`config.mk`:
```
export PLATFORM = ihp-sg13g2
export DESIGN_NAME = io_bridge
export DESIGN_NICKNAME = d
export VERILOG_FILES = /design/src/rtl/io_bridge_pkg.sv /design/src/rtl/io_bridge_btn_debounce.sv /design/src/rtl/io_bridge.sv
export SDC_FILE = /design/constraint.sdc
export NUM_CORES = 1
export LEC_CHECK = 0
export BUFFER_PORTS_ARGS = -buffer_cell sg13g2_buf_2
export CORE_MARGIN = 25
export CORE_UTILIZATION = 55
export CTS_CLUSTER_SIZE = 8
export DETAILED_ROUTE_END_ITERATION = 12
export GPL_TIMING_DRIVEN = 0
export PLACE_DENSITY = 0.87
export SLEW_MARGIN = 20
export SYNTH_ARGS = -nofsm -noshare
export SYNTH_HDL_FRONTEND = slang
export SYNTH_SLANG_ARGS = --single-unit
```
`constraint.sdc`:
```
create_clock -name clk -period 1.72 [get_ports clk]
set_clock_uncertainty 0.05 [all_clocks]
set_input_delay 0.172 -clock clk [delete_from_list [all_inputs] [get_ports clk]]
set_output_delay 0.172 -clock clk [all_outputs]
set_load 0.05 [all_outputs]
```
`src/rtl/io_bridge_pkg.sv`:
```
// -----------------------------------------------------------------------------
// io_bridge_pkg
//   Shared definitions for the io_bridge block: channel count, word width,
//   channel-index type, display-event record and small channel helpers.
// -----------------------------------------------------------------------------
package io_bridge_pkg;

    localparam int unsigned CH_NUM     = 4;
    localparam int unsigned WORD_W     = 32;
    localparam int unsigned FIFO_DEPTH = 4;

    typedef logic [1:0]        ch_idx_t;
    typedef logic [WORD_W-1:0] word_t;

    typedef struct packed {
        ch_idx_t ch;
        word_t   data;
    } disp_evt_t;

    // Index of the lowest set bit; 0 when no bit is set.
    function automatic ch_idx_t lowest_ch(input logic [CH_NUM-1:0] v);
        ch_idx_t idx;
        logic    found;
        idx   = '0;
        found = 1'b0;
        for (int unsigned i = 0; i < CH_NUM; i++) begin
            if (v[i] && !found) begin
                idx   = ch_idx_t'(i);
                found = 1'b1;
            end
        end
        return idx;
    endfunction

    // True when more than one strobe bit is set.
    function automatic logic multi_hot(input logic [CH_NUM-1:0] v);
        int unsigned n;
        n = 0;
        for (int unsigned i = 0; i < CH_NUM; i++) begin
            if (v[i]) n++;
        end
        return (n > 1);
    endfunction

endpackage

```
`src/rtl/io_bridge_btn_debounce.sv`:
```
// -----------------------------------------------------------------------------
// btn_debounce
//   Two-flop synchronizer followed by a debouncer. The stable level flips only
//   after the synchronized level has differed from it for DEBOUNCE_CYCLES
//   consecutive cycles; any bounce back restarts the count. A one-cycle pulse
//   is emitted on each accepted 0->1 transition.
//
// Ports
//   clk_i   : clock, rising edge
//   rst_i   : synchronous active-high reset (stable level and counter -> 0)
//   btn_i   : raw asynchronous button level
//   rise_o  : one-cycle pulse after a debounced rising edge
// -----------------------------------------------------------------------------
module btn_debounce #(
    parameter int unsigned DEBOUNCE_CYCLES = 50000
) (
    input  logic clk_i,
    input  logic rst_i,
    input  logic btn_i,
    output logic rise_o
);

    localparam int unsigned CW = (DEBOUNCE_CYCLES > 1) ? $clog2(DEBOUNCE_CYCLES) : 1;
    localparam logic [CW-1:0] CNT_LAST = CW'(DEBOUNCE_CYCLES - 1);

    logic [1:0]    sync_q;
    logic          stable_q, stable_d;
    logic [CW-1:0] cnt_q, cnt_d;
    logic          rise_q, rise_d;

    always_comb begin
        stable_d = stable_q;
        cnt_d    = cnt_q;
        rise_d   = 1'b0;
        if (sync_q[1] != stable_q) begin
            // The cycle that completes the run flips the level immediately.
            if (cnt_q == CNT_LAST) begin
                stable_d = sync_q[1];
                cnt_d    = '0;
                rise_d   = sync_q[1];
            end else begin
                cnt_d = cnt_q + 1'b1;
            end
        end else begin
            cnt_d = '0;
        end
    end

    always_ff @(posedge clk_i) begin
        if (rst_i) begin
            sync_q   <= '0;
            stable_q <= 1'b0;
            cnt_q    <= '0;
            rise_q   <= 1'b0;
        end else begin
            sync_q   <= {sync_q[0], btn_i};
            stable_q <= stable_d;
            cnt_q    <= cnt_d;
            rise_q   <= rise_d;
        end
    end

    assign rise_o = rise_q;

endmodule

```
`src/rtl/io_bridge.sv`:
```
// -----------------------------------------------------------------------------
// io_bridge
//   Bridges board switches/button to a 4-channel processor input port and
//   turns processor output writes into a valid/ready display stream.
//
//   Input path : debounced button press loads sw into dev_in word in_sel and
//                pulses enter_in[in_sel] for one cycle.
//   Output path: each enter_out write queues {ch, dev_out word}; several
//                strobes in one cycle keep only the lowest channel and set
//                the sticky overflow flag.
//
//   Build option IO_BRIDGE_FIFO_EN:
//     defined   - 4-entry display FIFO, events arriving when full (and not
//                 dequeuing) are dropped and set overflow.
//     undefined - single holding register, a new event while the held one
//                 is stalled overwrites it and sets overflow.
//
// Ports
//   clk        : clock, rising edge
//   rst        : synchronous active-high reset
//   sw         : 32-bit switch word
//   btn        : raw enter button
//   in_sel     : target channel for the next capture
//   dev_in     : 4 x 32-bit processor input words (word i at [32i+31:32i])
//   enter_in   : per-channel one-cycle new-input strobe
//   dev_out    : 4 x 32-bit processor output words
//   enter_out  : per-channel processor write strobe
//   disp_data  : display event data
//   disp_ch    : display event channel
//   disp_valid : display event valid
//   disp_ready : display sink ready
//   overflow   : sticky dropped-event flag, cleared only by rst
// -----------------------------------------------------------------------------
module io_bridge
    import io_bridge_pkg::*;
#(
    parameter int unsigned DEBOUNCE_CYCLES = 50000
) (
    input  logic         clk,
    input  logic         rst,
    input  logic [31:0]  sw,
    input  logic         btn,
    input  logic [1:0]   in_sel,
    output logic [127:0] dev_in,
    output logic [3:0]   enter_in,
    input  logic [127:0] dev_out,
    input  logic [3:0]   enter_out,
    output logic [31:0]  disp_data,
    output logic [1:0]   disp_ch,
    output logic         disp_valid,
    input  logic         disp_ready,
    output logic         overflow
);

    // ------------------------------------------------------------------
    // Input path
    // ------------------------------------------------------------------
    logic rise;

    btn_debounce #(
        .DEBOUNCE_CYCLES(DEBOUNCE_CYCLES)
    ) u_btn_debounce (
        .clk_i  (clk),
        .rst_i  (rst),
        .btn_i  (btn),
        .rise_o (rise)
    );

    logic [127:0] dev_in_q, dev_in_d;
    logic [3:0]   enter_in_q, enter_in_d;

    always_comb begin
        dev_in_d   = dev_in_q;
        enter_in_d = '0;
        if (rise) begin
            for (int unsigned i = 0; i < CH_NUM; i++) begin
                if (ch_idx_t'(i) == in_sel) begin
                    dev_in_d[i*WORD_W +: WORD_W] = sw;
                    enter_in_d[i]                = 1'b1;
                end
            end
        end
    end

    always_ff @(posedge clk) begin
        if (rst) begin
            dev_in_q   <= '0;
            enter_in_q <= '0;
        end else begin
            dev_in_q   <= dev_in_d;
            enter_in_q <= enter_in_d;
        end
    end

    assign dev_in   = dev_in_q;
    assign enter_in = enter_in_q;

    // ------------------------------------------------------------------
    // Output path: event formation
    // ------------------------------------------------------------------
    logic      push;
    logic      multi;
    disp_evt_t push_evt;
    ch_idx_t   push_ch;

    always_comb begin
        push_ch       = lowest_ch(enter_out);
        push_evt      = '0;
        push_evt.ch   = push_ch;
        for (int unsigned i = 0; i < CH_NUM; i++) begin
            if (ch_idx_t'(i) == push_ch) begin
                push_evt.data = dev_out[i*WORD_W +: WORD_W];
            end
        end
        push  = |enter_out;
        multi = multi_hot(enter_out);
    end

    logic      valid;
    logic      lost;
    disp_evt_t head;

`ifdef IO_BRIDGE_FIFO_EN
    // ------------------------------------------------------------------
    // Display storage: 4-entry FIFO
    // ------------------------------------------------------------------
    disp_evt_t mem_q [FIFO_DEPTH];
    disp_evt_t mem_d [FIFO_DEPTH];
    logic [1:0] rd_q, rd_d;
    logic [1:0] wr_q, wr_d;
    logic [2:0] cnt_q, cnt_d;
    logic       deq;
    logic       full;
    logic       accept;

    always_comb begin
        valid  = (cnt_q != '0);
        deq    = valid & disp_ready;
        full   = (cnt_q == 3'(FIFO_DEPTH));
        // When full, a same-cycle dequeue frees the slot the write lands in.
        accept = push & (~full | deq);
        lost   = push & full & ~deq;

        mem_d = mem_q;
        rd_d  = rd_q;
        wr_d  = wr_q;
        cnt_d = cnt_q;
        if (accept) begin
            mem_d[wr_q] = push_evt;
            wr_d        = wr_q + 2'd1;
        end
        if (deq) begin
            rd_d = rd_q + 2'd1;
        end
        case ({accept, deq})
            2'b10:   cnt_d = cnt_q + 3'd1;
            2'b01:   cnt_d = cnt_q - 3'd1;
            default: cnt_d = cnt_q;
        endcase

        head = valid ? mem_q[rd_q] : '0;
    end

    always_ff @(posedge clk) begin
        if (rst) begin
            mem_q <= '{default: '0};
            rd_q  <= '0;
            wr_q  <= '0;
            cnt_q <= '0;
        end else begin
            mem_q <= mem_d;
            rd_q  <= rd_d;
            wr_q  <= wr_d;
            cnt_q <= cnt_d;
        end
    end
`else
    // ------------------------------------------------------------------
    // Display storage: single holding register
    // ------------------------------------------------------------------
    disp_evt_t hold_q, hold_d;
    logic      hvalid_q, hvalid_d;

    always_comb begin
        valid    = hvalid_q;
        hold_d   = hold_q;
        hvalid_d = hvalid_q;
        lost     = 1'b0;
        if (push) begin
            hold_d   = push_evt;
            hvalid_d = 1'b1;
            lost     = hvalid_q & ~disp_ready;
        end else if (hvalid_q && disp_ready) begin
            hvalid_d = 1'b0;
        end
        head = valid ? hold_q : '0;
    end

    always_ff @(posedge clk) begin
        if (rst) begin
            hold_q   <= '0;
            hvalid_q <= 1'b0;
        end else begin
            hold_q   <= hold_d;
            hvalid_q <= hvalid_d;
        end
    end
`endif

    // ------------------------------------------------------------------
    // Sticky overflow
    // ------------------------------------------------------------------
    logic overflow_q, overflow_d;

    always_comb begin
        overflow_d = overflow_q | multi | lost;
    end

    always_ff @(posedge clk) begin
        if (rst) begin
            overflow_q <= 1'b0;
        end else begin
            overflow_q <= overflow_d;
        end
    end

    assign disp_valid = valid;
    assign disp_data  = head.data;
    assign disp_ch    = head.ch;
    assign overflow   = overflow_q;

endmodule

```
==> run summary, run 1 <==
The flow ran to the end, but the final reports show violations. The final reports fail on fanout limit. The worst setup path is captured at a flop. The number of port buffers came out at 332. The combined buffer and inverter count along the critical path is 4. The number of clock buffers added by TritonCTS is 49. The reported leakage power came out at 0.5359 uW.

The share of cells above drive strength 1 came out at 25.69%. Routed signal wires occupy layers up through Metal5. The power consumption came out at 10,890 uW. From synthesis to final layout, the design area changed by 46.48%.

The floorplan die height is around 220 um. For this run the aggregate overflow at the end of global routing stands at 0. In this run, synthesis produced a sequential element count of roughly 190. The number of antenna violations at the first check in global routing came to 0. The instance count along the most critical hold path is 3. The required time of the worst setup path is 1.88 ns. After the last flow step, the layout net total stands at 1,838.

TritonCTS built the clock tree. The areal power density over the cells came out at ~460 nW/um^2. The total I/O pin count is 338. In this run the register-to-register setup slack is 0.21 ns. Across the VDD grid, the largest voltage drop is 8.932 mV.

The clock-pin slew reported for the worst setup and hold paths after clock tree synthesis came out at 0.03 ns. Setup repair after global routing left no endpoint under its margin. The worst stage delay on the critical path came out at 0.42 ns. By instance count, the cell type seen most on the critical path is a221oi_1.

For this run, the register share of the synthesized area comes to 56.88%. The minimum period implied by the final worst setup slack came out at 1.643 ns. The number of max-fanout violations in the final report is 1.

The number of clock sinks seen by CTS is 188. The summed instance area of the synthesized netlist came out at 16,190 um^2. The via count is 10,080. Along the worst path, the maximum fanout reaches 8. Using the TritonRoute via totals, the vias-per-cell ratio works out to 6.034. The critical path startpoint category is an input port.

The number of warnings issued by yosys is 1. For hold timing, the worst endpoint is hold_q[27]. In the synthesized netlist, the number of instances is 961. The classification of the worst-slack hold path is in2reg. The floorplan step defined a die boundary enclosing 49,100 um^2. The total routing usage reported by global routing came out at 14.77%. The critical path goes through dlygate4sd3_1 -> buf_4 -> nor4_2 -> buf_8 -> buf_1 -> a221oi_1 -> a221oi_1.

The setup total negative slack came out at 0 ns. The worst-case setup slack after placement came out at a little under 0.06 ns. The number of setup buffers added after CTS is 0. The number of buffers between clock root and the deepest sink is 3. The repair_antennas step left the layout with diodes totalling 0. In the post-synthesis netlist, the biggest area contributors are dfrbpq_1 57%, nand2_1 13%, a21oi_1 7.5%. At the pin with the least slew margin, the transition time is between 0.4 and 0.5 ns. The detail route stage leaves a number of antenna-violating nets equal to 0. Among all stages on the critical path, the largest delay is contributed by nor4_2. The wire length on Metal2 is about 26 mm.

The average cell area after synthesis came out at 16.85 um^2. The H-tree was split into 5 levels. The number of well taps is 0. The routed wire length on Metal3 came out at roughly 23 mm. The synthesized design devotes to its leading area cell type 56.88% of total area. The detailed router finished its first iteration with roughly 920 violations. The number of standard-cell rows in the floorplan came out at 45.

Setup violations remaining at the end of the flow were counted as 0. The setup path with the least slack is of type in2reg. Detailed routing placed a total of 6.060 mm of wire on Metal4. The core area is 29,070 um^2.

The number of cells on the worst reg-to-reg path is 8. The via count of the first global-routing pass came out at 9,809. For this configuration, the core starts out at a cell density of 55.71%. The remaining max-slew budget at the tightest pin is 81.16%. From left edge to right edge, the die measures 221.6 um. The cell class contributing the biggest share of worst-path delay is buffers and inverters.

The number of detailed-routing iterations run before antenna repair came out at 5. The maximum number of pins on one net before global-route repair came out at 17. Setup slack closes at 0.07721 ns. The part of the cycle the worst path needs came out at 95.51%. The biggest area contributor in the post-synthesis netlist is dfrbpq_1. The total detailed-routing wirelength came out at 55.28 mm. In the synthesized netlist the dominant register cell turns out to be dfrbpq_1.

The CTS root buffer is buf_8. Summed over all nets, the half-perimeter wirelength after detailed placement is 40.45 mm. The first-pass GRT wire length came out at around 80 mm. The number of max-cap violations is 0.

The number of design rule violations left after detail routing is 0. The capture instance of the worst register-to-register path is u_btn_debounce.cnt_q[14]. The clock insertion delay at the later pin of the skew report is roughly 0.37 ns. The startpoint identified for the worst hold timing path is dev_out[123].

Routability-driven placement finished with a final weighted congestion of 0.6431. Among all cell types in the netlist, the one instantiated most often is nand2_1. The max-slew violation count came out at 0. For the worst setup path, the data arrival time is ~1.8 ns. The hold violation count in the final report was 0. The worst register-to-register path begins at u_btn_debounce.cnt_q[10].

Dividing the detail-routed wire length by the instance count gives 33.10 um. The synthesized netlist contains 29 unique library cells. By count the netlist is led by 294 x nand2_1, 188 x dfrbpq_1, 134 x a21oi_1. For this run, the top clock speed supported by timing is approximately 600 MHz. The layout has 1,028 filler cells.
[routing by layer]
| metal | GRT usage, % | vias up |
|---|---|---|
| Metal1 | - | 4611 |
| Metal2 | 37.89 | 4730 |
| Metal3 | 21.08 | 726 |
| Metal4 | 2.227 | 10 |
| Metal5 | 0 | - |
[logic make-up after synthesis]
group	Yosys count	share of synthesized area, %
XOR/XNOR	15	1.345
other	1	0.04482
AND/OR/NAND/NOR	399	19.43
buffers and inverters	125	6.376
flip-flops	188	56.88
AO/OA/AOI/OAI	233	15.92
[final cells by class]
cell class              instances  area (um^2)  area share [%]
tie cells                     188         1364           5.753
inverters                      41        223.2          0.9409
plain buffers                  84        809.2           3.412
multi-input cells             647         5942           25.05
clock inverters                 4        21.77         0.09180
repair buffers                469         4643           19.58
flip-flops and latches        188         9210           38.83
clock buffers                  49         1504           6.342
[cell usage in the layout (no fill, tap or decap), types with 5 or more instances in the layout]
| cell | count |
|---|---|
| nor2_2 | 10 |
| a21o_1 | 32 |
| buf_16 | 17 |
| tiehi | 188 |
| a221oi_1 | 64 |
| nand2_1 | 294 |
| buf_2 | 356 |
| nor3_1 | 6 |
| buf_1 | 117 |
| dlygate4sd3_1 | 70 |
| nand4_1 | 5 |
| a21oi_1 | 134 |
| xnor2_1 | 13 |
| dfrbpq_1 | 188 |
| nor4_1 | 7 |
| and2_1 | 35 |
| nor2_1 | 18 |
| buf_8 | 39 |
| nor2b_1 | 5 |
| nand2b_1 | 5 |
| inv_1 | 45 |
[metrics by stage]
step / hold slack [ns] / instance area, um^2 / util, % / cells
after global placement: 0.1977 / 20560 / 70.74 / 1480
final: 0.02134 / 23720 / 81.60 / 1670
after floorplan: 0.1964 / 17550 / - / 1148
after detailed placement: 0.1998 / 21050 / 72.41 / 1547
after CTS: 0.004970 / 23720 / 81.59 / 1670
after global routing: 0.01165 / 23720 / 81.60 / 1670
[sequential cells by signal, summed over array words and instances, names as in the netlist]
signal,count
u_btn_debounce.sync_q,2
u_btn_debounce.stable_q,1
u_btn_debounce.cnt_q,16
disp_valid,1
hold_q,34
dev_in,128
u_btn_debounce.rise_o,1
overflow,1
enter_in,4
[tightest hold or removal path, delay by kind of cell]
kind / cells / cell delay [ns]
AO/OA/AOI/OAI: 2 / 0.18
buffers and inverters: 1 / 0.06
[how the worst max path moves through the flow]
stage / start / endpoint / slack [ns] / cells past startpoint
after global routing: disp_valid / disp_data[16] / 0.03 / 5
after floorplan: u_btn_debounce.cnt_q[10] / u_btn_debounce.cnt_q[14] / 0.61 / 7
after detailed placement: rst / dev_in[61] / 0.06 / 8
final: enter_out[0] / hold_q[29] / 0.08 / 7
after CTS: enter_out[0] / hold_q[18] / 0.11 / 10
after global placement: enter_out[0] / hold_q[20] / 0.37 / 5
[repair_timing]
item                                   in CTS  in global routing
setup endpoints to repair                   0                  7
gates resized for setup                     0                  1
hold buffers                               70                  0
endpoints found under the hold margin     164                  0
[power breakdown]
| group | switching [uW] | internal (uW) |
|---|---|---|
| Sequential | 21.5 | 5990 |
| Combinational | 398 | 313 |
| Clock | 1400 | 2770 |
Note: power is estimated with default switching activity, not from simulation.
==> inputs of run 2 (changes only) <==
Settings changed: CORE_MARGIN 25 to 18, RECOVER_POWER set to 100.
==> run 2 against run 1 <==
  * The run still ends with fanout limit unresolved
  * Combinational power about the same
  * Hold slack worse by 0.0065 ns
  * Flip-flop and latch count did not move
  * Global-route usage grew 1.9 points
  * Critical path depth grew 3
  * Highest routed layer unchanged
  * Cell area decreased by 1.8%
  * Critical endpoint is now hold_q[24]
  * Critical path type unchanged
==> run summary, run 2 (synthesis gave the netlist of run 1 again) <==
The run finished, with violations left. The checks that failed: fanout limit. Counting the buffers created by CTS gives about 50. The number of flip-flops in the largest register came out at 128. After detailed routing, the number of vias per cell comes to 6.119. Global routing used 22.62% of the available Metal3 tracks.

The clock-pin slew reported for the worst setup and hold paths after clock tree synthesis is roughly 0.03 ns. The slew at the pin closest to its max-slew limit is between 0.5 and 0.6 ns. Overall power consumption after layout is estimated at ~11,000 uW. The areal power density over the cells is 469.8 nW/um^2. From bottom edge to top edge, the die measures 207.6 um.

The mean routed wirelength per cell came out at 32.76 um. The count of inserted antenna diode cells is 0. The tightest min-delay check is of the in2reg type.

In this run the remaining antenna-violating nets after routing total 0. The global routing usage on Metal4 came out at under 10%. The design received a total of 0 well taps at floorplan.

In the layout the commonest cells are 294 x nand2_1, 286 x buf_1, 190 x buf_2. The number of standard-cell rows in the floorplan came out at 45. The number of max-fanout violations in the final report is 1. The required time of the worst setup path came out at 1.88 ns. In the global route stage, Metal2 resource usage came out at 42.69%.

STA puts the critical path data arrival time at 1.84 ns. Routability-driven placement finished with a final weighted congestion of around 0.68. The register-to-register setup slack came out at 0.17 ns. Clock latency on the worst-skew pair, taken at its later pin, is around 0.37 ns. The max-slew violation count is 0.

The minimum period implied by the final worst setup slack is between 1.5 and 2 ns. The startpoint identified for the worst hold timing path is enter_out[3]. The path with the worst hold slack has its endpoint at hold_q[33]. The via count is 10,210. After global routing the overflow that remains totals 0. In this run, the number of DRC markers left after iteration 0 of detailed routing was 909. The maximum frequency from static timing analysis is 596.7 MHz.

The total I/O pin count came out at about 340. The global routing stage identified its most utilized layer as Metal2. Clock tree synthesis selected as its root buffer the cell buf_8.

The number of clock sinks seen by CTS came out at roughly 190. The post-detailed-placement half-perimeter wirelength is between 30 and 40 mm. The first TritonRoute pass finished after 5 iterations. The commonest non-fill, non-tap cell in the layout is nand2_1. The first-pass GRT wire length came out at 79.40 mm. The number of cells on the worst reg-to-reg path came out at 8. The width of the chip came out at 207.6 um. The maximum vdd drop came out at between 30 and 40 mV. The instance count along the most critical hold path is 3.

The floorplan step defined a die boundary enclosing ~43,000 um^2. In this run the static leakage power is 0.5251 uW. For this configuration, the core starts out at a cell density of 55.71%. The hold violation count in the final report came out at 0.

The nature of the critical path endpoint is a flop. Global routing used between 10% and 20% of the available tracks across all layers. Setup repair after global routing left no endpoint under its margin.

The critical setup path kind is in2reg. The number of fill cells is 1,172. The total detailed-routing wirelength came out at between 50 and 60 mm. The via count of the first global-routing pass is 10,030. The number of levels the H-tree was split into is 5.

The number of port buffers came out at between 300 and 400. The maximum number of pins on one net before global-route repair is 17. Along the worst path, the maximum fanout reaches 8.

The remaining max-slew budget at the tightest pin is 79.65%. The core area came out at 29,070 um^2. The number of buffers between clock root and the deepest sink came out at 3. The number of design rule violations left after detail routing came out at 0. The total of endpoints with negative setup slack in the final report came out at 0. The worst register-to-register path begins at u_btn_debounce.cnt_q[10]. The setup total negative slack came out at 0 ns. The signed area change from the synthesized netlist to the final layout came out at 43.90%. The number of antenna violations at the first check in global routing came out at 0.

The tool flagged a number of max-cap violations equal to 0. Dividing the final minimum period by the clock period gives a little over nine tenths. The worst setup path is launched from an input port. The CTS tree is done. In the final layout, the share of cells above drive strength 1 is between 15 and 20%. In this run the critical register-to-register path is captured at u_btn_debounce.cnt_q[9]. The total number of nets in the final design came out at roughly 1,800.
==> run 2: cell count changes in the layout (fill, tap and decap cells not counted), moves of 2 or more <==
cell    change
buf_8       -2
nor2_2      -5
buf_1     +169
buf_2     -166
nor2_1      +5
==> run 2: critical path: stages <==
cell and delay, ns:
dlygate4sd3_1 0.38, buf_4 0.11, nor4_2 0.19, buf_1 0.16, buf_2 0.16, buf_2 0.12
buf_1 0.16, a21o_1 0.11, a221oi_1 0.05, a221oi_1 0.21
==> run 2: layout make-up <==
cell class | count | area, um^2 | area share, %
timing repair buffer | 468 | 4342 | 18.63
clock inverter | 4 | 21.77 | 0.09344
multi-input combinational | 647 | 5913 | 25.38
clock buffer | 49 | 1504 | 6.455
buffer | 84 | 722.1 | 3.099
sequential | 188 | 9210 | 39.53
tie | 188 | 1364 | 5.856
inverter | 41 | 223.2 | 0.9578
==> run 2: report_power, final <==
group	switching (uW)	internal, uW
Clock	1450	2770
Sequential	23.2	5990
Combinational	406	302
Total	1880	9060
==> run 2: what timing repair did <==
action | in CTS | in global routing
setup endpoints to repair | 0 | 2
resized for setup | 0 | 1
hold endpoints to repair | 164 | 0
setup buffers | 0 | 0
hold buffers | 69 | 0
==> run 2: worst max path at each step <==
stage / end / from / slack, ns
floorplan: u_btn_debounce.cnt_q[14] / u_btn_debounce.cnt_q[10] / 0.61
global placement: hold_q[22] / enter_out[0] / 0.38
detailed placement: dev_in[61] / rst / 0.08
CTS: hold_q[25] / enter_out[0] / 0.13
global route: hold_q[9] / enter_out[0] / 0.0002
finish: hold_q[24] / enter_out[1] / 0.04
==> run 2: routing by layer <==
metal   routed length (um)  vias to the layer above
Metal5                 128                        -
Metal3               21480                      780
Metal1                   -                     4609
Metal4                6870                       29
Metal2               26200                     4795
==> run 2: through the flow <==
| step | instance area [um^2] | setup WS [ns] | hold WS, ns | utilization [%] | std cells |
|---|---|---|---|---|---|
| 3_5_place_dp | 21050 | 0.07832 | 0.2040 | 72.41 | 1547 |
| 5_1_grt | 23300 | 0.0001812 | 0.01149 | 80.16 | 1669 |
| 3_3_place_gp | 20560 | 0.3838 | 0.1976 | 70.74 | 1480 |
| 4_1_cts | 23700 | 0.1252 | 0.002918 | 81.54 | 1669 |
| 6_report | 23300 | 0.04410 | 0.01488 | 80.16 | 1669 |
| 2_1_floorplan | 17550 | 0.6079 | 0.1964 | - | 1148 |
==> inputs of run 3 (changes only) <==
Settings changed: CTS_CLUSTER_DIAMETER set to 40, HOLD_SLACK_MARGIN set to 0.06.
==> run 3 against run 2 <==
  * Count of clock-buffer cells in the layout did not move
  * Sequential power about the same
  * Combinational power grew 21%
  * The run still ends with fanout limit unresolved
  * Global-route usage up 2.2 points
  * Critical path type unchanged
  * Worst setup slack worse by 0.014 ns
  * Via count up 8.4%
  * Utilization rose by 4.0 points
==> run summary, run 3 (synthesis gave the netlist of run 1 again) <==
The flow ran to the end, but the final reports show violations. The final reports fail on fanout limit. The floorplan step set the die height to 207.6 um. The cell with the largest stage delay on the worst path is dlygate4sd3_1.

The detailed router finished its first iteration with 1,298 violations. The global-route Metal3 utilization came out at between 20% and 30%. The mean routed wirelength per cell came out at 35.89 um. The number of levels the H-tree was split into came out at 5. The remaining max-slew budget at the tightest pin came out at 88.91%.

The number of standard-cell rows in the floorplan came out at 45. The classification of the worst-slack hold path is in2reg. Counting I/O delays and the setup requirement, the final critical path takes 1.689 ns.

The critical setup path kind is in2reg. Derived from the worst setup path, the maximum achievable clock frequency is 591.9 MHz. The number of flip-flops in the largest register is 128. The die is a little over 200 um wide. The highest fanout seen on the critical path is 8. From synthesis to final layout, the design area changed by 51.13%. The residual antenna-violating net count after detailed routing came out at 0. The combined buffer and inverter count along the critical path is 6. The required time of the worst setup path is about 1.9 ns.

The share of cells above drive strength 1 is ~15%. The instance count along the most critical hold path is 3. Once the floorplan was initialized, standard cells occupied 55.71% of the core. The worst-case hold path end point is hold_q[22]. Setup violations remaining at the end of the flow were counted as 0. Of the available clock period, the critical path in the final layout requires slightly below 100%. The via count came out at 11,070.

The clock-pin slew reported for the worst setup and hold paths after clock tree synthesis is 0.03 ns. The sequential cell area in the final layout came out at 9210 um^2. The number of clock sinks seen by CTS is between 150 and 200. The number of cells on the worst reg-to-reg path is 8. The number of detailed-routing iterations run before antenna repair is 5. The number of antenna violations at the first check in global routing came out at 0. In the routed layout, each cell is associated on average with a via count of between 6 and 7. In this run the power density over the cells is about 450 nW/um^2. The worst register-to-register path begins at u_btn_debounce.cnt_q[10]. The total detailed-routing wirelength is just over 60 mm. In this run the static leakage power is ~0.49 uW. The max-slew violation count is 0. For this run, the slowest stage of the critical path takes ~0.39 ns. The combined area of the multi-input logic cells came out at 5913 um^2. The total I/O pin count came out at 338. The hold violation count in the final report came out at 0. After floorplanning, the core was sized to cover 29,070 um^2.

The worst setup path is launched from an input port. The data arrival time at the worst-slack endpoint came out at 1.89 ns. Max-cap violations in this run came to 0. Setup repair after global routing left no endpoint under its margin.

The maximum vdd drop came out at approximately 21 mV. The capture instance of the worst register-to-register path is u_btn_debounce.cnt_q[9]. The slew at the pin closest to its max-slew limit came out at 0.2780 ns. The number of fill cells is roughly 1,000. The setup total negative slack is 0 ns. The overall overflow remaining after global route is 0. The most used routing layer is Metal2. The signal on the critical path passes through dlygate4sd3_1 -> buf_4 -> nor3_1 -> or2_1 -> buf_2 -> buf_2 -> buf_4 -> nand2_1 -> a221oi_1 -> dlygate4sd3_1. The number of max-fanout violations in the final report is 1. In the layout the commonest cells are 294 x nand2_1, 276 x buf_1, 201 x buf_2. The CTS tree is done. For this floorplan the total number of well-tap instances is 0. The number of CTS-inserted buffers came out at 49. The final non-filler cell total is 1,737. The routability-driven placement congestion ratio came out at between 0.6 and 0.7.

The via count of the first global-routing pass is 10,540. The cell class contributing the biggest share of worst-path delay is buffers and inverters. The HPWL after detailed placement is 38.28 mm.

The number of port buffers came out at about 330. Entering global routing, the biggest net connects 17 pins. Global routing consumed, over all layers together, 18.90% of the routing resources. The global routing usage on Metal4 came out at 6.158%. The clock insertion delay at the later pin of the skew report came out at approximately 0.37 ns. The first-pass GRT wire length is 88.57 mm. The register-to-register setup slack came out at 0.17 ns.

The count of inserted antenna diode cells is 0. The library cell used most frequently in the layout, excluding fill and tap cells, is nand2_1. The floorplan die area came out at 43,090 um^2. In the final design database the tool counted 1,905 nets.

In this run the most critical hold path is launched from dev_out[86]. The number of buffers between clock root and the deepest sink came out at 3. The global-route Metal2 utilization is 49.11%.

The placed instance count came out at approximately 1,500. The CTS root buffer is buf_8. The number of design rule violations left after detail routing came out at 0.

The nature of the critical path endpoint is a flop.
[run 3: cell types whose count changed in the layout (fill, tap and decap cells not counted), sizes merged]
| cell | before | now |
|---|---|---|
| dlygate4sd3 | 69 | 131 |
| buf | 532 | 537 |
| dlygate4sd2 | 0 | 1 |
[run 3: tightest hold or removal path: stages]
cell      delay (ns)
buf_2           0.05
a221oi_1        0.09
a221oi_1        0.12
[run 3: per-stage QoR]
stage	instance area [um^2]	util, %	setup WS [ns]	total power, uW	hold WS [ns]
finish	24470	84.19	0.03051	11110	0.09271
global route	24470	84.19	0.01270	11330	0.07965
CTS	24730	85.07	0.009285	10940	0.06263
detailed placement	21050	72.41	0.07832	6637	0.2040
global placement	20560	70.74	0.3838	6600	0.1976
floorplan	17550	-	0.6079	6359	0.1964
[run 3: layout make-up]
cell class,count,area share [%]
Inverter,41,0.9120
Sequential cell,188,37.64
Timing Repair Buffer,536,22.26
Clock inverter,4,0.08897
Buffer,84,3.218
Clock buffer,49,6.147
Tie cell,188,5.576
Multi-Input combinational cell,647,24.16
[run 3: where the power goes]
part,internal [uW],switching (uW)
Clock,2770,1470
Sequential,5990,31.2
Combinational,389,465
[run 3: per-layer routing]
layer,wire length (um),up-vias
Metal4,10860,39
Metal1,-,4752
Metal2,28290,5173
Metal3,23050,1110
Metal5,151,-
[run 3: repair_timing]
item,in CTS,in global routing
endpoints found under the hold margin,169,0
setup endpoints to repair,0,23
hold buffers,132,0
setup buffers,0,5
gates resized for setup,0,9
[run 3: how the worst max path moves through the flow]
stage                     slack, ns                      from  depth (start not counted)                  endpoint
final                          0.03              enter_out[1]                         10                 hold_q[0]
after detailed placement       0.08                       rst                          8                dev_in[61]
after global placement         0.38              enter_out[0]                          5                hold_q[22]
after CTS                     0.009              enter_out[0]                          7                 hold_q[2]
after floorplan                0.61  u_btn_debounce.cnt_q[10]                          7  u_btn_debounce.cnt_q[14]
after global routing           0.01              enter_out[1]                         10                 hold_q[0]
